<file path="config.mk">
export PLATFORM = ihp-sg13g2
export DESIGN_NAME = hill_text_blocker_flat
export DESIGN_NICKNAME = d
export VERILOG_FILES = /design/src/rtl/hill_text_blocker_if.sv /design/src/rtl/hill_text_blocker.sv /design/src/flat_wrapper.sv
export SDC_FILE = /design/constraint.sdc
export NUM_CORES = 1
export LEC_CHECK = 0
export BUFFER_PORTS_ARGS = -buffer_cell sg13g2_buf_4
export CAP_MARGIN = 10
export CELL_PAD_IN_SITES_DETAIL_PLACEMENT = 1
export CELL_PAD_IN_SITES_GLOBAL_PLACEMENT = 1
export CORE_UTILIZATION = 49
export CTS_BUF_LIST = sg13g2_buf_4 sg13g2_buf_8
export CTS_CLUSTER_DIAMETER = 30
export DETAILED_ROUTE_END_ITERATION = 6
export PLACE_DENSITY_LB_ADDON = 0.25
export SLEW_MARGIN = 10
export SYNTH_ARGS = -nofsm -noshare
export SYNTH_HDL_FRONTEND = slang
export SYNTH_SLANG_ARGS = --single-unit
</file>
<file path="constraint.sdc">
create_clock -name clk -period 1.76 [get_ports clk]
set_input_delay 0.264 -clock clk [delete_from_list [all_inputs] [get_ports clk]]
set_output_delay 0.264 -clock clk [all_outputs]
set_load 0.05 [all_outputs]
</file>
<file path="src/rtl/hill_text_blocker_if.sv">
// Character stream in, cipher buffer/handshake out, plus status.
// The blocker sits on the slave side; the feeder/cipher environment drives the master side.
interface hill_text_blocker_if #(
  parameter int DATA_WIDTH = 8,
  parameter int BLOCK_SIZE = 3,
  parameter int CNT_WIDTH  = 16
);
  localparam int ADDR_W = (BLOCK_SIZE > 1) ? $clog2(BLOCK_SIZE) : 1;

  logic [DATA_WIDTH-1:0] char_in;
  logic                  char_valid;
  logic                  char_last;
  logic                  char_ready;
  logic [DATA_WIDTH-1:0] text_in;
  logic [ADDR_W-1:0]     text_in_addr;
  logic                  text_in_wen;
  logic                  cipher_start;
  logic                  cipher_done;
  logic [CNT_WIDTH-1:0]  blocks_sent;
  logic                  msg_done;
  logic                  busy;
  logic                  timeout_err;

  modport slave (
    input  char_in, char_valid, char_last, cipher_done,
    output char_ready, text_in, text_in_addr, text_in_wen, cipher_start,
           blocks_sent, msg_done, busy, timeout_err
  );

  modport master (
    output char_in, char_valid, char_last, cipher_done,
    input  char_ready, text_in, text_in_addr, text_in_wen, cipher_start,
           blocks_sent, msg_done, busy, timeout_err
  );
endinterface

</file>
<file path="src/rtl/hill_text_blocker.sv">
// Hill-cipher feeder: filters letters, folds to uppercase, packs BLOCK_SIZE-letter
// blocks into the cipher buffer, pads the final block, fires the cipher and waits
// (with timeout) for its done pulse.
module hill_text_blocker #(
  parameter int                    BLOCK_SIZE     = 3,
  parameter int                    DATA_WIDTH     = 8,
  parameter logic [DATA_WIDTH-1:0] PAD_CHAR       = DATA_WIDTH'(8'h58),
  parameter int                    TIMEOUT_CYCLES = 256,
  parameter int                    CNT_WIDTH      = 16
) (
  input  logic                clk,
  input  logic                rst,
  hill_text_blocker_if.slave  bus
);
  localparam int ADDR_W = (BLOCK_SIZE > 1) ? $clog2(BLOCK_SIZE) : 1;
  localparam int TC_W   = $clog2(TIMEOUT_CYCLES);

  typedef enum logic [1:0] {LOAD, PAD, FIRE, WAIT} state_t;

  state_t                state, state_nxt;
  logic [ADDR_W-1:0]     fill, fill_nxt;
  logic                  last_pending, last_nxt;
  logic [TC_W-1:0]       tcnt, tcnt_nxt;
  logic                  wr, start_nxt, done_nxt, sent_inc, to_set;
  logic [DATA_WIDTH-1:0] wr_data;

  logic [DATA_WIDTH-1:0] text_q;
  logic [ADDR_W-1:0]     addr_q;
  logic                  wen_q, start_q, msg_q, to_q;
  logic [CNT_WIDTH-1:0]  sent_q;

  logic                  accept, is_upper, is_lower, is_letter, fill_last;
  logic [DATA_WIDTH-1:0] ch_up;

  assign accept    = bus.char_valid && (state == LOAD);
  assign is_upper  = (bus.char_in >= DATA_WIDTH'(65)) && (bus.char_in <= DATA_WIDTH'(90));
  assign is_lower  = (bus.char_in >= DATA_WIDTH'(97)) && (bus.char_in <= DATA_WIDTH'(122));
  assign is_letter = is_upper || is_lower;
  assign ch_up     = is_lower ? bus.char_in - DATA_WIDTH'(32) : bus.char_in;
  assign fill_last = (fill == ADDR_W'(BLOCK_SIZE - 1));

  // Next-state and per-cycle control decode; fill wraps to 0 as the block's last slot is written.
  always_comb begin
    state_nxt = state;
    fill_nxt  = fill;
    last_nxt  = last_pending;
    tcnt_nxt  = tcnt;
    wr        = 1'b0;
    wr_data   = ch_up;
    start_nxt = 1'b0;
    done_nxt  = 1'b0;
    sent_inc  = 1'b0;
    to_set    = 1'b0;
    case (state)
      LOAD: if (accept) begin
        if (is_letter) begin
          wr       = 1'b1;
          fill_nxt = fill_last ? '0 : fill + ADDR_W'(1);
          if (fill_last) state_nxt = FIRE;
        end
        if (bus.char_last) begin
          last_nxt = 1'b1;
          if (is_letter && fill_last) state_nxt = FIRE;
          else if (fill_nxt != '0)    state_nxt = PAD;
          else begin
            // nothing buffered: message ends here without another block
            done_nxt = 1'b1;
            last_nxt = 1'b0;
          end
        end
      end
      PAD: begin
        wr      = 1'b1;
        wr_data = PAD_CHAR;
        if (fill_last) begin
          fill_nxt  = '0;
          state_nxt = FIRE;
        end else begin
          fill_nxt = fill + ADDR_W'(1);
        end
      end
      FIRE: begin
        start_nxt = 1'b1;
        tcnt_nxt  = '0;
        state_nxt = WAIT;
      end
      WAIT: begin
        if (bus.cipher_done) begin
          sent_inc  = 1'b1;
          fill_nxt  = '0;
          done_nxt  = last_pending;
          last_nxt  = 1'b0;
          state_nxt = LOAD;
        end else if (tcnt == TC_W'(TIMEOUT_CYCLES - 1)) begin
          // cipher hung: drop the block and the message tail
          to_set    = 1'b1;
          fill_nxt  = '0;
          last_nxt  = 1'b0;
          state_nxt = LOAD;
        end else begin
          tcnt_nxt = tcnt + TC_W'(1);
        end
      end
    endcase
  end

  // State register.
  always_ff @(posedge clk) begin
    if (rst) state <= LOAD;
    else     state <= state_nxt;
  end

  // Datapath and registered outputs; reset aborts any in-flight block.
  always_ff @(posedge clk) begin
    if (rst) begin
      fill         <= '0;
      last_pending <= 1'b0;
      tcnt         <= '0;
      text_q       <= '0;
      addr_q       <= '0;
      wen_q        <= 1'b0;
      start_q      <= 1'b0;
      msg_q        <= 1'b0;
      sent_q       <= '0;
      to_q         <= 1'b0;
    end else begin
      fill         <= fill_nxt;
      last_pending <= last_nxt;
      tcnt         <= tcnt_nxt;
      wen_q        <= wr;
      start_q      <= start_nxt;
      msg_q        <= done_nxt;
      if (wr) begin
        text_q <= wr_data;
        addr_q <= fill;
      end
      if (sent_inc) sent_q <= sent_q + CNT_WIDTH'(1);
      if (to_set)   to_q   <= 1'b1;
    end
  end

  assign bus.char_ready   = (state == LOAD);
  assign bus.busy         = (state != LOAD);
  assign bus.text_in      = text_q;
  assign bus.text_in_addr = addr_q;
  assign bus.text_in_wen  = wen_q;
  assign bus.cipher_start = start_q;
  assign bus.msg_done     = msg_q;
  assign bus.blocks_sent  = sent_q;
  assign bus.timeout_err  = to_q;
endmodule

</file>
<file path="src/flat_wrapper.sv">
// flat-port wrapper written by rule: the top's interface ports become plain ports
module hill_text_blocker_flat 
#(
  parameter int                    BLOCK_SIZE     = 3,
  parameter int                    DATA_WIDTH     = 8,
  parameter logic [DATA_WIDTH-1:0] PAD_CHAR       = DATA_WIDTH'(8'h58),
  parameter int                    TIMEOUT_CYCLES = 256,
  parameter int                    CNT_WIDTH      = 16
)
  (clk, rst, bus_char_in, bus_char_valid, bus_char_last, bus_cipher_done, bus_char_ready, bus_text_in, bus_text_in_addr, bus_text_in_wen, bus_cipher_start, bus_blocks_sent, bus_msg_done, bus_busy, bus_timeout_err);
  hill_text_blocker_if #(.DATA_WIDTH(DATA_WIDTH), .BLOCK_SIZE(BLOCK_SIZE), .CNT_WIDTH(CNT_WIDTH)) bus_i ();
  input  logic clk;
  input  logic rst;
  input wire logic [$bits(bus_i.char_in)-1:0] bus_char_in;
  input wire logic [$bits(bus_i.char_valid)-1:0] bus_char_valid;
  input wire logic [$bits(bus_i.char_last)-1:0] bus_char_last;
  input wire logic [$bits(bus_i.cipher_done)-1:0] bus_cipher_done;
  output wire logic [$bits(bus_i.char_ready)-1:0] bus_char_ready;
  output wire logic [$bits(bus_i.text_in)-1:0] bus_text_in;
  output wire logic [$bits(bus_i.text_in_addr)-1:0] bus_text_in_addr;
  output wire logic [$bits(bus_i.text_in_wen)-1:0] bus_text_in_wen;
  output wire logic [$bits(bus_i.cipher_start)-1:0] bus_cipher_start;
  output wire logic [$bits(bus_i.blocks_sent)-1:0] bus_blocks_sent;
  output wire logic [$bits(bus_i.msg_done)-1:0] bus_msg_done;
  output wire logic [$bits(bus_i.busy)-1:0] bus_busy;
  output wire logic [$bits(bus_i.timeout_err)-1:0] bus_timeout_err;
  assign bus_i.char_in = bus_char_in;
  assign bus_i.char_valid = bus_char_valid;
  assign bus_i.char_last = bus_char_last;
  assign bus_i.cipher_done = bus_cipher_done;
  assign bus_char_ready = bus_i.char_ready;
  assign bus_text_in = bus_i.text_in;
  assign bus_text_in_addr = bus_i.text_in_addr;
  assign bus_text_in_wen = bus_i.text_in_wen;
  assign bus_cipher_start = bus_i.cipher_start;
  assign bus_blocks_sent = bus_i.blocks_sent;
  assign bus_msg_done = bus_i.msg_done;
  assign bus_busy = bus_i.busy;
  assign bus_timeout_err = bus_i.timeout_err;
  hill_text_blocker #(.BLOCK_SIZE(BLOCK_SIZE), .DATA_WIDTH(DATA_WIDTH), .PAD_CHAR(PAD_CHAR), .TIMEOUT_CYCLES(TIMEOUT_CYCLES), .CNT_WIDTH(CNT_WIDTH)) u_core (.clk(clk), .rst(rst), .bus(bus_i));
endmodule
</file>
# After elaboration in Yosys (flattened, before gate mapping)
# Index checks and enable logic that the tools add are counted.
[classes] n_addsub=4 n_mul=0 n_div=0 order_cmp=4 n_eq_ne=10 n_shift=0 mux=42 bitwise_logic=0 reduce_logical=15
[ops] operator="$mux 8" n=4
[ops] operator="$mux 2" n=13
[ops] operator="$mux 1" n=19
[ops] operator="$add 16x1->16 const B" n=1
[ops] operator="$ge 8x7->1 const B" n=2
[ops] operator="$le 8x7->1 const B" n=2
[ops] operator="$pmux 8 s2" n=1
[ops] operator="$add 8x1->8 const B" n=1
[ops] operator="$eq 8x8->1 const B" n=1
[ops] operator="$pmux 2 s4" n=1
[ops] operator="$reduce_bool 2->1" n=4
[ops] operator="$sub 8x6->8 const B" n=1
[ops] operator="$eq 2x2->1 const B" n=3
[ops] operator="$ne 2x2->1 const B" n=3
[ops] operator="$pmux 1 s2" n=3
[ops] operator="$pmux 2 s3" n=1
[ops] operator="$reduce_and 3->1" n=2
[ops] operator="$logic_and 1x1->1" n=4
[ops] operator="$reduce_and 4->1" n=1
[ops] operator="$ne 3x2->1 const B" n=1
[ops] operator="$reduce_bool 3->1" n=1
[ops] operator="$add 2x1->2 const B" n=1
[ops] operator="$eq 2x1->1 const B" n=1
[ops] operator="$logic_not 2->1" n=1
[ops] operator="3 further kinds" n=3
[word_totals] ff_bits=43 latchBits=0 ram_bits=0 rom_bits=0 elab_cells=86 mem_count=0

# Longest topological paths before layout
# Gate-level depths: netlist (run 1).
[depth] depth_word=12 mapped_depth=6

# Least setup slack after synthesis (run 1)
# No wires, ideal clock.
[synth_path] path_type="reg-to-reg" startpoint="register u_core.sent_q[1] (netlist: u_core.bus.blocks_sent[1])" endpoint="register u_core.sent_q[14] (netlist: u_core.bus.blocks_sent[14])" setup_ns=0.122 arrival_time_ns=1.250 setup_slack_ns=0.387 stages_incl_launch_ff=6 n_path_buf=0 period_less_slack_ns=1.373 cell_sequence="dfrbpq_1 > nand4_1 > nor4_2 > nand4_1 > xor2_1 > nor2_1"
[synth_between] elab_chain_cells=1
[synth_rtl] element="start: declaration" line_no="hill_text_blocker.sv:30" rtl="logic [CNT_WIDTH-1:0] sent_q;"
[synth_rtl] element="start signal: assignment" line_no="hill_text_blocker.sv:137" rtl="if (sent_inc) sent_q <= sent_q + CNT_WIDTH'(1);"
[synth_rtl] element="$add 16x1->16" line_no="hill_text_blocker.sv:137"
# Every way passes these cells.
# A chain may end at the register's enable or synchronous reset.

# Worst setup path in the final report (run 1)
[layout_path] startpoint="register u_core.sent_q[0] (netlist: u_core.bus.blocks_sent[0])" endpoint="register u_core.sent_q[8] (netlist: u_core.bus.blocks_sent[8])"
# The elaborated chain is that of the path after synthesis.

==> results of run 1 <==
==> layout make-up <==
type	count	area [µm²]
clock buffer	9	131
inverter	9	49.0
multi-input combinational	170	1690
fill	525	2720
sequential	43	2110
clock inverter	5	27.2
tie	43	312
timing repair buffer	56	719
==> where the power goes <==
| group | total, mW | switching [mW] | internal, mW |
|---|---|---|---|
| sequential | 1.35 | 0.00851 | 1.34 |
| combinational | 0.132 | 0.0821 | 0.0504 |
| clock | 0.422 | 0.225 | 0.197 |
| total | 1.90 | 0.316 | 1.59 |
==> per-layer routing <==
metal   vias up  wire, µm  GRT usage
Metal1      994         -          -
Metal2      841      4720      0.214
Metal3       19      3020     0.0967
Metal4        0       125          0
Metal5        -         0          0
==> flip-flops by register name, indices dropped and copies added, names as in the netlist, 2 cells and up <==
signal	cells
u_core.tcnt	8
u_core.state	2
u_core.fill	2
u_core.bus.text_in_addr	2
u_core.bus.text_in	8
u_core.bus.blocks_sent	16
==> cell families (layout without fill, tap and decap cells) <==
kind of cell           Yosys count  after routing  share of synthesized area
AND/OR/NAND/NOR                117            117                      0.264
flip-flops                      43             43                      0.535
AO/OA/AOI/OAI                   32             32                     0.0838
buffers and inverters           18             79                     0.0336
XOR/XNOR                        16             16                     0.0589
multiplexers                     5              5                     0.0230
other                            1             43                    0.00184
==> final timing paths <==
check	startpoint	end	slack, ns	cells after the start
max	u_core.bus.blocks_sent[0]$_SDFFE_PP0P_	u_core.bus.blocks_sent[8]$_SDFFE_PP0P_	0.35	6
min reg2reg	u_core.bus.text_in[5]$_SDFFE_PP0P_	u_core.bus.text_in[5]$_SDFFE_PP0P_	0.28	1
max reg2reg	u_core.bus.blocks_sent[0]$_SDFFE_PP0P_	u_core.bus.blocks_sent[8]$_SDFFE_PP0P_	0.35	6
min	rst	u_core.bus.text_in[3]$_SDFFE_PP0P_	0.20	2
==> metrics by stage <==
step,std cells,worst slack (ns),area (µm²),utilization
floorplan,274,0.387,4250,-
global placement,321,0.324,4880,0.629
CTS,335,0.337,5040,0.649
global route,335,0.211,5040,0.649
detailed placement,321,0.241,4880,0.629
finish,335,0.349,5040,0.649
==> layout by cell type (no fill, tap or decap) <==
cell type	n
and2_1	12
mux2_1	5
buf_4	52
nor4_1	3
nor2b_1	2
a221oi_1	4
xnor2_1	3
nor4_2	1
nor3_1	10
o21ai_1	5
nand3_1	12
tiehi	43
buf_1	13
and4_1	3
or2_1	1
nand2b_1	6
and3_1	2
a21oi_1	16
a22oi_1	4
nor2_1	35
a21o_1	3
nand3b_1	3
dfrbpq_1	43
nand4_1	10
nand2_2	1
xor2_1	13
inv_1	14
nand2_1	16
==> critical path, cell delays in order (launching register included) <==
cell	delay, ns
dfrbpq_1	0.24
nand4_1	0.20
nor4_2	0.32
buf_1	0.18
nand3_1	0.13
xor2_1	0.13
nor2_1	0.07
==> impl_metrics.env, run 1 <==
export IMPL_portBuffers=43
export IMPL_outcome="finished, final reports clean"
export IMPL_initial_core_util=0.508
export IMPL_tightest_slew_ns=0.315
export IMPL_synth_common_cells="43 x dfrbpq_1, 35 x nor2_1, 16 x a21oi_1, 16 x nand2_1, 13 x xor2_1"
export IMPL_cts_root_buf="buf_4"
export IMPL_routed_wl_um=7870
export IMPL_cts_buffers=9
export IMPL_grt_pass1_wl_um=12800
export IMPL_cts_tree="done"
export IMPL_fmax_mhz=709
export IMPL_antenna_cells=0
export IMPL_drt_pass1_iter_count=4
export IMPL_ys_types=29
export IMPL_skew_ns=0.00806
export IMPL_drc_errors=0
export IMPL_yosys_warnings=1
export IMPL_cts_num_sinks=43
export IMPL_synth_most_common_cell="dfrbpq_1"
export IMPL_avgSynthCellArea_um2=17.0
export IMPL_area_delta_synth_final_pct=27.9
export IMPL_antenna_found_initial=0
export IMPL_yosys_register_bits=43
export IMPL_routedWlPerCell_um=23.5
export IMPL_min_path_type="primary input to flop"
export IMPL_ir_worst_vdd_uv=3140
export IMPL_drive_gt1_frac=0.161
export IMPL_synth_main_ff_cell="dfrbpq_1"
export IMPL_hpwl_um=6210
export IMPL_fin_crit_ns=1.41
export IMPL_core_um2=7760
export IMPL_yosysTopAreaCellShare=0.535
export IMPL_ios=45
export IMPL_cts_hold_buf=0
export IMPL_first_global_vias=2007
export IMPL_yosys_top_cells_area="dfrbpq_1 53%, nor2_1 6.4%, xor2_1 4.8%, a21oi_1 3.7%, nand2_1 2.9%"
export IMPL_seq_area_frac_synth=0.535
export IMPL_synthCells=232
export IMPL_drv_fanout=0
export IMPL_layout_nets=345
export IMPL_rsz0062_at_grt="no"
export IMPL_worstSetupStartpointType="flop"
export IMPL_p_total_mw=1.90
export IMPL_end_kind="flop"
export IMPL_viasPerCell=5.53
export IMPL_dr_total_vias=1854
export IMPL_drv_cap=0
export IMPL_gp_congestion=0.453
export IMPL_rows=23
export IMPL_finalSetupViolCount=0
export IMPL_power_density_nw_per_um2=378
export IMPL_die_area_um2=15500
export IMPL_path_clk_slew_ns=0.05
export IMPL_grt_usage=0.0738
export IMPL_grt_max_degree=9
export IMPL_hold_viol_final=0
export IMPL_clk_path_buf_depth=2
export IMPL_drt_iter0_drc=135
export IMPL_die_h_um=125
export IMPL_period_share=0.802
export IMPL_postRouteAntennaNets=0
export IMPL_synth_area_um2=3940
export IMPL_postCtsSetupBuffers=0
export IMPL_holdWs_ns=0.196
export IMPL_die_w_um=125
export IMPL_cts_htree_levels=3
export IMPL_cp_arrival_ns=1.51
export IMPL_cts_resized=0
export IMPL_overflow=0
export IMPL_yosys_area_top_type="dfrbpq_1"
export IMPL_insertion_delay_ns=0.23
export IMPL_drv_slew=0
export IMPL_required_ns=1.86
export IMPL_path_class="flop to flop"
export IMPL_p_leak_nw=159
export IMPL_slew_limit_headroom=0.875
export IMPL_fin_setup_tns_ns=0
export IMPL_well_tap_count=0
export IMPL_cp_max_fo=7
(Power assumes the default switching activity.)
==> run 2: changes to the inputs <==
--- a/config.mk
+++ b/config.mk
@@ -9,7 +9,7 @@
 export CAP_MARGIN = 10
 export CELL_PAD_IN_SITES_DETAIL_PLACEMENT = 1
 export CELL_PAD_IN_SITES_GLOBAL_PLACEMENT = 1
-export CORE_UTILIZATION = 49
+export CORE_UTILIZATION = 45
 export CTS_BUF_LIST = sg13g2_buf_4 sg13g2_buf_8
 export CTS_CLUSTER_DIAMETER = 30
 export DETAILED_ROUTE_END_ITERATION = 6
==> constraint.sdc (replaced) <==
create_clock -name clk -period 1.34 [get_ports clk]
set_input_delay 0.201 -clock clk [delete_from_list [all_inputs] [get_ports clk]]
set_output_delay 0.201 -clock clk [all_outputs]
set_load 0.05 [all_outputs]
==> impl_metrics.env, run 2 (synthesis results as in run 1) <==
export IMPL_outcome="finished, final reports clean"
export IMPL_end_kind="flop"
export IMPL_drt_pass1_iter_count=4
export IMPL_fin_ws_ns=0.137
export IMPL_dr_total_vias=1827
export IMPL_gp_congestion=0.455
export IMPL_metal3_length_um=2960
export IMPL_finalSetupViolCount=0
export IMPL_die_w_um=129
export IMPL_cts_root_buf="buf_4"
export IMPL_design_area_um2=5090
export IMPL_cts_tree="done"
export IMPL_overflow=0
export IMPL_placed_area_um2=4910
export IMPL_portBuffers=43
export IMPL_largest_register_ffs=16
export IMPL_hpwl_um=5620
export IMPL_routedWlPerCell_um=21.6
export IMPL_die_h_um=129
export IMPL_nFillCells=578
export IMPL_clk_path_buf_depth=2
export IMPL_fmax_mhz=831
export IMPL_final_util=0.603
export IMPL_fin_crit_ns=1.20
export IMPL_grtUsagemetal3=0.0930
export IMPL_grt_usage=0.0653
export IMPL_gr_usage_metal4=0
export IMPL_metal2_length_um=4350
export IMPL_hold_viol_final=0
export IMPL_crit_path_start="u_core.bus.blocks_sent[1]$_SDFFE_PP0P_"
export IMPL_tightest_slew_ns=0.269
export IMPL_final_cell_mix="53 x buf_4, 43 x tiehi, 40 x dfrbpq_1"
export IMPL_initial_core_util=0.466
export IMPL_multi_input_area_um2=1690
export IMPL_top_usage_layer="Metal2"
export IMPL_drc_errors=0
export IMPL_drv_fanout=0
export IMPL_routed_wl_um=7350
export IMPL_grt_pass1_wl_um=12000
export IMPL_min_path_type="primary input to flop"
export IMPL_p_total_mw=2.52
export IMPL_layout_nets=349
export IMPL_required_ns=1.44
export IMPL_holdWs_ns=0.116
export IMPL_cts_htree_levels=3
export IMPL_path_clk_slew_ns=0.06
export IMPL_drive_gt1_frac=0.173
export IMPL_placed_cells=324
export IMPL_core_um2=8450
export IMPL_cts_buffers=9
export IMPL_well_tap_count=0
export IMPL_skew_ns=0.0121
export IMPL_ir_worst_vdd_uv=3870
export IMPL_grt_util_metal2=0.178
export IMPL_p_leak_nw=201
export IMPL_area_delta_synth_final_pct=29.2
export IMPL_r2r_start="u_core.bus.blocks_sent[1]$_SDFFE_PP0P_"
export IMPL_first_global_vias=1966
export IMPL_holdCritStartpoint="rst"
export IMPL_final_common_cell="buf_4"
export IMPL_drv_cap=0
export IMPL_cp_arrival_ns=1.31
export IMPL_antenna_found_initial=0
export IMPL_metal4_length_um=34
export IMPL_cp_max_fo=7
export IMPL_drt_iter0_drc=76
export IMPL_postRouteAntennaNets=0
export IMPL_rows=24
export IMPL_die_area_um2=16500
export IMPL_worstSetupStartpointType="flop"
export IMPL_fin_setup_tns_ns=0
export IMPL_power_density_nw_per_um2=494
export IMPL_path_class="flop to flop"
export IMPL_grt_max_degree=9
export IMPL_drv_slew=0
export IMPL_period_share=0.898
export IMPL_insertion_delay_ns=0.24
export IMPL_fin_cells=341
export IMPL_cts_num_sinks=43
export IMPL_slew_limit_headroom=0.893
export IMPL_place_ws_ns=0.0206
export IMPL_ios=45
export IMPL_antenna_cells=0
export IMPL_viasPerCell=5.36
export IMPL_seqCellArea_um2=2110
-- run 2: changes by cell type in the layout (fill, tap and decap cells not counted), sizes merged --
| cell | before | now |
|---|---|---|
| inv | 14 | 16 |
| buf | 65 | 69 |
-- run 2: layout make-up --
type | instances | area share
clock buffers | 9 | 0.0257
clock inverters | 7 | 0.00748
inverters | 9 | 0.00962
multi-input cells | 170 | 0.333
flip-flops and latches | 43 | 0.415
tie cells | 43 | 0.0613
repair buffers | 60 | 0.149
-- run 2: what timing repair did --
item / CTS / global route
endpoints found under the setup margin: 0 / 4
hold buffers: 0 / 0
setup buffers: 0 / 1
gates resized for setup: 0 / 2
-- run 2: routing by layer --
layer / part of all wire / vias up
Metal1: - / 1011
Metal2: 0.59 / 800
Metal5: 0 / -
Metal4: 0.0046 / 0
Metal3: 0.40 / 16
-- run 2: power by group --
| group | internal [mW] | switching (mW) |
|---|---|---|
| logic | 0.0672 | 0.108 |
| clock network | 0.263 | 0.309 |
| registers | 1.76 | 0.00908 |
-- run 2: worst paths after layout --
kind	to	slack [ns]	cells after the start
min reg2reg	u_core.bus.text_in[5]$_SDFFE_PP0P_	0.28	1
min	u_core.bus.text_in[3]$_SDFFE_PP0P_	0.12	2
max reg2reg	u_core.bus.blocks_sent[14]$_SDFFE_PP0P_	0.14	6
max	u_core.bus.blocks_sent[14]$_SDFFE_PP0P_	0.14	6
-- run 2: critical path, cell delays in order (launching register included) --
cell and delay [ns]:
dfrbpq_2 0.21, nand4_1 0.20, nor4_2 0.20, buf_4 0.15
nand4_1 0.13, xor2_1 0.12, nor2_1 0.06
